--- config.mk ---
export PLATFORM = ihp-sg13g2
export DESIGN_NAME = rice_core_pipeline_buffer
export DESIGN_NICKNAME = d
export VERILOG_FILES = /design/src/rtl/rice_core_pipeline_buffer.sv
export SDC_FILE = /design/constraint.sdc
export NUM_CORES = 1
export LEC_CHECK = 0
export BUFFER_PORTS_ARGS = -buffer_cell sg13g2_buf_1
export CAP_MARGIN = 15
export CELL_PAD_IN_SITES_DETAIL_PLACEMENT = 1
export CELL_PAD_IN_SITES_GLOBAL_PLACEMENT = 1
export CORE_ASPECT_RATIO = 0.6
export CORE_MARGIN = 30
export CORE_UTILIZATION = 45
export DETAILED_ROUTE_END_ITERATION = 8
export PLACE_DENSITY_LB_ADDON = 0.1
export SLEW_MARGIN = 20
export SYNTH_ARGS = -nofsm -noshare
export SYNTH_HDL_FRONTEND = slang
export SYNTH_SLANG_ARGS = --single-unit
--- constraint.sdc ---
create_clock -name i_clk -period 1.2 [get_ports i_clk]
set_input_delay 0.12 -clock i_clk [delete_from_list [all_inputs] [get_ports i_clk]]
set_output_delay 0.12 -clock i_clk [all_outputs]
set_load 0.01 [all_outputs]
--- src/rtl/rice_core_pipeline_buffer.sv ---
// Valid/ready inter-stage buffer: circular FIFO of DEPTH words with optional
// zero-latency bypass when empty and a flush that discards all content.
module rice_core_pipeline_buffer #(
  parameter int DATA_WIDTH = 32,
  parameter int DEPTH      = 2,
  parameter int BYPASS     = 0
) (
  input  logic                         i_clk,
  input  logic                         i_rst_n,
  input  logic                         i_flush,
  input  logic                         i_valid,
  output logic                         o_ready,
  input  logic [DATA_WIDTH-1:0]        i_data,
  output logic                         o_valid,
  input  logic                         i_ready,
  output logic [DATA_WIDTH-1:0]        o_data,
  output logic [$clog2(DEPTH+1)-1:0]   o_count
);

  localparam int CNT_W = $clog2(DEPTH + 1);
  localparam int PTR_W = (DEPTH > 1) ? $clog2(DEPTH) : 1;
  localparam logic [CNT_W-1:0] DEPTH_C  = CNT_W'(DEPTH);
  localparam logic [PTR_W-1:0] LAST_PTR = PTR_W'(DEPTH - 1);
  localparam logic             BYP      = (BYPASS != 0);

  // Explicit wrap so non-power-of-2 depths work.
  function automatic logic [PTR_W-1:0] ptr_inc(input logic [PTR_W-1:0] p);
    return (p == LAST_PTR) ? '0 : p + PTR_W'(1);
  endfunction

  logic [DATA_WIDTH-1:0] mem_q [DEPTH];
  logic [CNT_W-1:0]      count_q, count_d;
  logic [PTR_W-1:0]      rd_ptr_q, rd_ptr_d;
  logic [PTR_W-1:0]      wr_ptr_q, wr_ptr_d;
  logic                  empty, push, pop, push_st, pop_st;

  always_comb begin
    empty   = (count_q == '0);
    o_ready = (count_q < DEPTH_C);
    o_valid = ~i_flush & (~empty | (BYP & i_valid));
    o_data  = ~empty ? mem_q[rd_ptr_q] : (BYP ? i_data : '0);
    o_count = count_q;
    push    = i_valid & o_ready & ~i_flush;
    pop     = o_valid & i_ready;
    // A pop while empty can only be a bypass beat: it never touches storage.
    push_st = push & ~(empty & pop);
    pop_st  = pop & ~empty;
  end

  always_comb begin
    count_d  = count_q;
    rd_ptr_d = rd_ptr_q;
    wr_ptr_d = wr_ptr_q;
    if (i_flush) begin
      count_d  = '0;
      rd_ptr_d = '0;
      wr_ptr_d = '0;
    end else begin
      if (push_st) wr_ptr_d = ptr_inc(wr_ptr_q);
      if (pop_st)  rd_ptr_d = ptr_inc(rd_ptr_q);
      case ({push_st, pop_st})
        2'b10:   count_d = count_q + CNT_W'(1);
        2'b01:   count_d = count_q - CNT_W'(1);
        default: count_d = count_q;
      endcase
    end
  end

  always_ff @(posedge i_clk or negedge i_rst_n) begin
    if (!i_rst_n) begin
      count_q  <= '0;
      rd_ptr_q <= '0;
      wr_ptr_q <= '0;
    end else begin
      count_q  <= count_d;
      rd_ptr_q <= rd_ptr_d;
      wr_ptr_q <= wr_ptr_d;
    end
  end

  // Storage is data only; its contents are don't-care after reset.
  always_ff @(posedge i_clk) begin
    if (push_st) mem_q[wr_ptr_q] <= i_data;
  end

`ifndef SYNTHESIS
  a_count_bound: assert property (@(posedge i_clk) disable iff (!i_rst_n)
    count_q <= DEPTH_C);
  a_no_push_full: assert property (@(posedge i_clk) disable iff (!i_rst_n)
    !(push_st && (count_q == DEPTH_C)));
  a_hold_stable: assert property (@(posedge i_clk) disable iff (!i_rst_n)
    (o_valid && !i_ready && !empty) |=> (i_flush || (o_valid && $stable(o_data))));
`endif

endmodule
==> flow_summary.yaml, run 1 <==
drt:
  drtPass1Iterations: 4
  post-route-drc-count: 0
  vias_per_cell: 5.135
  wl_per_cell_um: 27.54
  routed_wl_um: 12280
  drtAntennaViolNets: 0
  vias: 2290
  drtIter0Drc: 85
clock_tree:
  cts_inserted_buffers: 17
  cts_hold_buffers: 0
  cts_max_path_buffers: 2
  clkTransAtPathRegs_ns: 0.03
  h-tree-depth: 4
  clock-root-buffer: "buf_8"
  clk_latency_ns: 0.29
  tritoncts: "done"
  cts_num_sinks: 68
floorplan:
  initial_core_util: 0.4540
  boundaryPins: 73
  die_x_um: 205.8
  die_y_um: 147.5
  tap_cells: 0
  core_area_um2: 12640
  fp.dieArea_um2: 30360
  fp-row-count: 23
pwr:
  irDropWorstVdd_mv: 11.74
  intPower_mw: 6.422
  leakage_nw: 321.9
  pwr-share-clk: 0.364
  seq_power_share: 0.519
  power_switching_share: 0.1827
  p_sw_mw: 1.436
  power.density_nw_per_um2: 1016
  p_comb_frac: 0.116
setup_path:
  cpMaxStageDelayCell: "dfrbpq_2"
  reg2reg_slack_ns: 0.19
  timing.rr.end: "mem_q[1][9]$_DFFE_PP_"
  crit_path_max_incr_delay_ns: 0.21
  arrival_ns: 1.00
  cp-end-kind: "output pin"
  r2r_cells: 5
  cpMostUsedCell: "buf_2"
  worst-path-max-fanout: 7
  startpoint_type: "flip-flop"
  timing.rr.start: "wr_ptr_q$_DFFE_PN0P_"
  critPathKind: "reg -> out"
  worstPathRequired_ns: 1.08
  path_cells: "buf_4 > buf_2 > nand2b_1 > a21oi_1 > buf_2"
global_route:
  grt_max_degree: 17
  first_global_vias: 2632
  gr-total-overflow: 0
  antenna_found_initial: 0
  grt_use_total: 0.05577
  grt_pass1_wl_um: 18540
flow_run:
  cap_violations: 0
yosys:
  synth_cell_types: 18
  yosysWarningCount: 1
  post_synth.cell_area_avg_um2: 21.42
  ys_seq_area_frac: 0.5803
  netlist_area_um2: 5741
  syn_inst: 268
  ys_ff_latch: 68
sta:
  worst_pin_slew_ns: 0.2479
  hold_violations: 0
  maxSlewViolCount: 0
  clock_skew_ns: 0.005371
  setup_viol: 0
  min_period_ns: 1.116
  grt_setup_unrepaired: "no"
  fanout_violations: 1
  fin_crit_sh: 0.9304
  fmax_mhz: 895.7
  worst_slack_ns: 0.08352
  relSlewSlack: 0.9011
final_layout:
  area_growth_pct: 34.73
  final_cell_mix: "buf_1, dfrbpq_1, mux2_1, tiehi, a21oi_1"
  n_antenna_cell: 0
  layout_commonest_cell: "buf_1"
  utilization: 0.6117
  drive_gt1_frac: 0.1211
  fin_nets: 473
  fill_cells: 805
placement:
  gp_congestion: 0.4968
  io_buffers: 72
  pre_cts_ws_ns: 0.1108
  dp_hpwl_um: 9560
status:
  violations: "max-fanout violations"
  outcome: "complete, but fails checks"
worst_hold_path:
  holdCritStartpoint: "i_data[20]"
  hold_depth: 2
  hold_end: "mem_q[0][20]$_DFFE_PP_"
  hold_path_class: "in -> reg"
-- cell usage after synthesis --
library cell	count	share of area
nand2b_1	33	0.052
nor4_2	1	0.0038
inv_1	3	0.0028
xor2_1	1	0.0025
buf_1	10	0.013
mux2_1	64	0.20
buf_4	3	0.0076
buf_8	4	0.016
dfrbpq_1	68	0.58
buf_2	1	0.0016
tiehi	1	0.0013
nand2_1	32	0.040
nor2_1	4	0.0051
o21ai_1	2	0.0032
xnor2_1	2	0.0051
nor2b_1	3	0.0047
a21oi_1	34	0.054
nand3b_1	2	0.0044
-- layout make-up --
cell class | instances | area, um2 | area share
clock buffers | 17 | 749.3 | 0.09688
repair buffers | 104 | 918.1 | 0.1187
multi-input cells | 178 | 2185 | 0.2824
inverters | 3 | 16.33 | 0.002111
clock inverters | 12 | 65.32 | 0.008445
tie cells | 64 | 464.5 | 0.06005
flip-flops and latches | 68 | 3337 | 0.4314
-- worst max-delay path, delay by kind of cell, from the launching register on --
kind,cells,cell delay [ns]
buf+inv,3,0.31
flops,1,0.21
simple gates,1,0.10
compound gates,1,0.09
-- state kept, by name, indices dropped and copies added, names as in the netlist --
signal and cells:
wr_ptr_q 1, mem_q 64, o_count 2, rd_ptr_q 1
-- layer usage --
metal   track usage  routed length [um]  vias up
Metal3      0.09764                5847        6
Metal5            0                   0        -
Metal4            0                  15        0
Metal1            -                   -     1250
Metal2       0.1285                6418     1034
-- timing repair --
item                       4_1_cts  5_1_grt
resized for setup                9       22
cloned                           0        0
pin swaps                        0        1
setup buffers                    1        1
setup endpoints to repair       29       26
-- cell families after synthesis --
family / count (synthesis) / share of synthesized area
AOI/OAI and AO/OA: 36 / 0.05689
muxes: 64 / 0.2023
DFF: 68 / 0.5803
buffers and inverters: 21 / 0.04109
and+or+nand+nor: 75 / 0.1106
other: 1 / 0.001264
xor gates and xnor gates: 3 / 0.007585
-- per-stage QoR --
stage	hold WS, ns	power, mW	instances	setup TNS (ns)	area, um2
after floorplan	0.1727	4.657	331	0	6198
after global placement	0.3094	4.944	415	0	6797
after detailed placement	0.3100	4.986	415	0	6797
after CTS	0.01519	7.892	445	-0.01515	7642
after global routing	0.01729	8.158	446	0	7735
final	0.03011	7.858	446	0	7735
-- how the worst max path moves through the flow --
stage	start	endpoint	slack [ns]
3_3_place_gp	i_flush	mem_q[1][24]$_DFFE_PP_	0.17
2_1_floorplan	o_count[1]$_DFFE_PN0P_	mem_q[1][10]$_DFFE_PP_	0.14
6_report	rd_ptr_q$_DFFE_PN0P_	o_data[8]	0.08
4_1_cts	rd_ptr_q$_DFFE_PN0P_	o_data[8]	-0.008
5_1_grt	o_count[0]$_DFFE_PN0P_	o_data[19]	0.004
3_5_place_dp	i_flush	mem_q[1][9]$_DFFE_PP_	0.11
-- power by group through the flow --
stage | clock [mW] | sequential [mW] | combinational (mW)
after floorplan | 0 | 4.02 | 0.638
after global placement | 0 | 4.09 | 0.849
after detailed placement | 0 | 4.11 | 0.879
after CTS | 2.90 | 4.09 | 0.903
after global routing | 3.01 | 4.13 | 1.02
final | 2.86 | 4.08 | 0.915
Power figures use the tool's default switching activity.
==> run 2, diff against run 1 <==
==> constraint.sdc (replaced) <==
create_clock -name i_clk -period 1.2 [get_ports i_clk]
set_input_delay 0.24 -clock i_clk [delete_from_list [all_inputs] [get_ports i_clk]]
set_output_delay 0.24 -clock i_clk [all_outputs]
set_load 0.01 [all_outputs]
==> run 2 against run 1 <==
Total power increased by 1.8%. The run still ends with max-fanout violations unresolved. Largest power group unchanged. Clock skew up 0.00086 ns. Core utilization up 3.4 points. Hold slack better by 0.12 ns. Clock-buffer cell count unchanged. Die area is the same. Register-to-register slack better by 0.02 ns. Critical path depth stayed put. Highest routed layer unchanged. Setup slack worse by 0.061 ns. Sequential power is essentially flat.
==> flow_summary.yaml, run 2 (synthesis gave the netlist of run 1 again) <==
drt:
  vias: 2331
  routed_wl_um: 12840
  wl_per_cell_um: 28.23
  drtAntennaViolNets: 0
  drtIter0Drc: 54
  drtPass1Iterations: 4
  vias_per_cell: 5.123
  post-route-drc-count: 0
setup_path:
  cpMaxStageDelayCell: "dfrbpq_2"
  worst-path-max-fanout: 7
  worstPathRequired_ns: 0.96
  startpoint_type: "flip-flop"
  cp-end-kind: "output pin"
  path_cells: "buf_8 > buf_2 > nand2b_1 > a21oi_2 > buf_8"
  arrival_ns: 0.94
  cpMostUsedCell: "buf_8"
  critPathKind: "reg -> out"
  crit_path_max_incr_delay_ns: 0.19
worst_hold_path:
  hold_path_class: "in -> reg"
final_layout:
  final_cell_mix: "dfrbpq_1, mux2_1, tiehi"
  fin_nets: 482
  area_growth_pct: 42.29
  largest_register: "mem_q"
  largest_reg_flops: 64
  drive_gt1_frac: 0.2440
  fill_cells: 768
  layout_commonest_cell: "dfrbpq_1"
  n_antenna_cell: 0
  fin_area_um2: 8168
global_route:
  gr-max-usage-layer: "Metal2"
  grt_pass1_wl_um: 18800
  gr-total-overflow: 0
  grt_max_degree: 17
  antenna_found_initial: 0
  use_metal4: 0
  grt_use_total: 0.05618
  first_global_vias: 2685
  metal2_usage: 0.1314
  metal3_usage: 0.09685
pwr:
  power.density_nw_per_um2: 979.4
  p_total_mw: 8.000
  leakage_nw: 302.1
  irDropWorstVdd_mv: 7.682
clock_tree:
  cts_num_sinks: 68
  clk_latency_ns: 0.29
  h-tree-depth: 4
  clock-root-buffer: "buf_8"
  clkTransAtPathRegs_ns: 0.03
  cts_hold_buffers: 0
  cts_inserted_buffers: 17
  cts_max_path_buffers: 2
  tritoncts: "done"
floorplan:
  initial_core_util: 0.4540
  fp.dieArea_um2: 30360
  boundaryPins: 73
  fp-row-count: 23
  die_y_um: 147.5
  core_area_um2: 12640
  die_x_um: 205.8
  tap_cells: 0
sta:
  hold_violations: 0
  fmax_mhz: 849.0
  fanout_violations: 1
  clock_skew_ns: 0.006234
  min_period_ns: 1.178
  setup_viol: 0
  relSlewSlack: 0.9336
  maxSlewViolCount: 0
  fin_crit_sh: 0.9816
  grt_setup_unrepaired: "yes"
  worst_pin_slew_ns: 0.1666
  finalSetupTns_ns: 0
  whs_ns: 0.1519
flow_run:
  cap_violations: 0
status:
  violations: "max-fanout violations"
  outcome: "complete, but fails checks"
placement:
  dp_hpwl_um: 9958
  io_buffers: 72
  place_area_um2: 6878
  gp_congestion: 0.4978
-- run 2: what timing repair did --
action | 4_1_cts | 5_1_grt
endpoints found under the setup margin | 33 | 33
setup buffers | 0 | 5
pin swaps | 1 | 27
resized for setup | 49 | 51
-- run 2: stage by stage --
| stage | worst slack (ns) | util | std cells |
|---|---|---|---|
| finish | 0.02208 | 0.6460 | 455 |
| global route | -0.04081 | 0.6460 | 455 |
| CTS | -0.006346 | 0.6199 | 450 |
| detailed placement | 0.07200 | 0.5440 | 421 |
| global placement | 0.1123 | 0.5440 | 421 |
| floorplan | 0.1409 | - | 331 |
-- run 2: layout make-up --
type,count,area [um2],area share
inverter,3,16.33,0.001999
multi-input combinational,178,2315,0.2834
sequential,68,3337,0.4085
clock inverter,12,65.32,0.007996
tie,64,464.5,0.05686
clock buffer,17,749.3,0.09174
timing repair buffer,113,1221,0.1495
-- run 2: worst max-delay path: cells and delay by family, from the launching register on --
kind            cells  cell delay, ns
buf+inv             3            0.28
simple gates        1            0.10
flops               1            0.19
compound gates      1            0.09
-- run 2: power breakdown --
part	internal (mW)	switching, mW
Combinational	0.634	0.439
Sequential	3.86	0.231
Clock	2.02	0.812
-- run 2: metal layers --
metal	share of wire	routed length, um
Metal5	0	0
Metal2	0.54	6887
Metal3	0.46	5909
Metal4	0.0037	47
-- run 2: final timing paths --
kind	from	end	slack, ns	depth (start not counted)
hold reg to reg	mem_q[1][14]$_DFFE_PP_	mem_q[1][14]$_DFFE_PP_	0.32	1
max in group asynchronous	i_rst_n	wr_ptr_q$_DFFE_PN0P_	0.97	1
min in group asynchronous	i_rst_n	o_count[0]$_DFFE_PN0P_	0.20	1
setup reg to reg	o_count[1]$_DFFE_PN0P_	mem_q[0][7]$_DFFE_PP_	0.21	5
setup / recovery	rd_ptr_q$_DFFE_PN0P_	o_data[13]	0.02	5
hold / removal	i_data[24]	mem_q[0][24]$_DFFE_PP_	0.15	2
==> run 3, diff against run 2 <==
==> constraint.sdc (replaced) <==
create_clock -name i_clk -period 1.2 [get_ports i_clk]
set_input_delay 0.06 -clock i_clk [delete_from_list [all_inputs] [get_ports i_clk]]
set_output_delay 0.06 -clock i_clk [all_outputs]
set_load 0.01 [all_outputs]
==> run 3 against run 2 <==
The run still ends with max-fanout violations unresolved. Largest cell class unchanged. First-iteration DRC count up 85%. Combinational power decreased by 11%. Core utilization is 0.32 points higher. Clock power about the same. Largest power group unchanged. Sequential share of layout area down 0.22 points. Clock-buffer cell count unchanged. Cell count rose by 5.7%. Die area is the same. Final area up 0.49%.
==> flow_summary.yaml, run 3 (synthesis gave the netlist of run 1 again) <==
global_route:
  grt_pass1_wl_um: 18500
  metal2_usage: 0.1289
  metal3_usage: 0.09571
  grt_max_degree: 17
  use_metal4: 0
  first_global_vias: 2787
  gr-total-overflow: 0
  grt_use_total: 0.05532
  antenna_found_initial: 0
  gr-max-usage-layer: "Metal2"
setup_path:
  cp_num_buf_inv: 4
  arrival_ns: 1.06
  critPathKind: "reg -> out"
  worst-path-max-fanout: 8
  startpoint_type: "flip-flop"
  path_cells: "buf_4 > buf_4 > buf_4 > nand2_1 > a21oi_1 > buf_2"
  cpMaxStageDelayCell: "dfrbpq_2"
  cp-end-kind: "output pin"
  crit_path_max_incr_delay_ns: 0.20
  worstPathRequired_ns: 1.14
  critPathTopFamily: "buffers and inverters"
  cpMostUsedCell: "buf_4"
drt:
  vias_per_cell: 4.963
  wl_per_cell_um: 25.13
  drtAntennaViolNets: 0
  post-route-drc-count: 0
  drtIter0Drc: 100
  routed_wl_um: 12090
  drtPass1Iterations: 4
  vias: 2387
pwr:
  leakage_nw: 293.9
  power.density_nw_per_um2: 959.1
  pwr-share-clk: 0.362
  p_comb_frac: 0.121
  intPower_mw: 6.462
  seq_power_share: 0.518
  power_switching_share: 0.1791
  irDropWorstVdd_mv: 11.02
  p_sw_mw: 1.410
  p_total_mw: 7.872
placement:
  gp_congestion: 0.5001
  io_buffers: 72
  dp_hpwl_um: 9210
  pre_cts_ws_ns: 0.1174
clock_tree:
  clkTransAtPathRegs_ns: 0.03
  cts_max_path_buffers: 2
  tritoncts: "done"
  cts_num_sinks: 68
  cts_inserted_buffers: 17
  clock-root-buffer: "buf_8"
  clk_latency_ns: 0.29
  h-tree-depth: 4
sta:
  fmax_mhz: 894.5
  maxSlewViolCount: 0
  clock_skew_ns: 0.003858
  worst_pin_slew_ns: 0.2417
  relSlewSlack: 0.9036
  fanout_violations: 1
  worst_slack_ns: 0.08209
  hold_violations: 0
  min_period_ns: 1.118
  grt_setup_unrepaired: "no"
  setup_viol: 0
  finalSetupTns_ns: 0
  whs_ns: 0.01615
  fin_crit_sh: 0.9316
final_layout:
  n_antenna_cell: 0
  utilization: 0.6492
  area_growth_pct: 42.98
  layout_commonest_cell: "buf_1"
  final_cell_mix: "buf_1, dfrbpq_1, mux2_1, tiehi, a21oi_1"
  largest_reg_flops: 64
  largest_register: "mem_q"
  fin_nets: 508
  drive_gt1_frac: 0.08732
floorplan:
  boundaryPins: 73
  die_x_um: 205.8
  fp-row-count: 23
  core_area_um2: 12640
  fp.dieArea_um2: 30360
  tap_cells: 0
  initial_core_util: 0.4540
  die_y_um: 147.5
status:
  violations: "max-fanout violations"
  outcome: "complete, but fails checks"
worst_hold_path:
  hold_path_class: "in -> async"
flow_run:
  cap_violations: 0
-- run 3: changes by cell type in the layout (fill, tap and decap cells not counted), moves of 14 or more --
cell	before	now
a21oi_1	10	34
a21oi_2	24	0
buf_1	52	85
buf_2	40	13
buf_8	17	3
dlygate4sd3_1	0	33
-- run 3: final timing paths --
kind,cells past startpoint,start,to,slack [ns]
min,1,i_rst_n,rd_ptr_q$_DFFE_PN0P_,0.02
max,6,rd_ptr_q$_DFFE_PN0P_,o_data[12],0.08
max in group asynchronous,1,i_rst_n,o_count[0]$_DFFE_PN0P_,1.16
max reg2reg,4,o_count[1]$_DFFE_PN0P_,mem_q[0][27]$_DFFE_PP_,0.14
min reg2reg,1,mem_q[1][25]$_DFFE_PP_,mem_q[1][25]$_DFFE_PP_,0.32
min in group i_clk,3,i_ready,o_count[0]$_DFFE_PN0P_,0.03
-- run 3: cell type report --
type,instances,area (um2)
Clock buffer,17,749.3
Tie cell,64,464.5
Fill cell,771,4436
Multi-Input combinational cell,178,2170
Inverter,3,16.33
Clock inverter,12,65.32
Timing Repair Buffer,139,1408
Sequential cell,68,3335
-- run 3: power by group through the flow --
stage	clock (mW)	combinational, mW	sequential, mW
6_report	2.85	0.951	4.08
4_1_cts	2.90	0.953	4.08
3_5_place_dp	0	0.864	4.10
3_3_place_gp	0	0.843	4.09
5_1_grt	2.98	1.06	4.12
2_1_floorplan	0	0.638	4.02
-- run 3: layer usage --
metal | wire length [um] | part of all wire
Metal2 | 6424 | 0.53
Metal3 | 5633 | 0.47
Metal4 | 28 | 0.0023
Metal5 | 0 | 0
-- run 3: timing repair --
action,CTS,global route
endpoints found under the hold margin,68,0
setup buffers,0,1
hold buffers,33,0
setup endpoints to repair,25,23
gates resized for setup,11,12
-- run 3: metrics by stage --
stage                     area [um2]  instances
final                           8208        481
after global routing            8208        481
after CTS                       8163        480
after detailed placement        6779        418
after global placement          6771        417
after floorplan                 6198        331
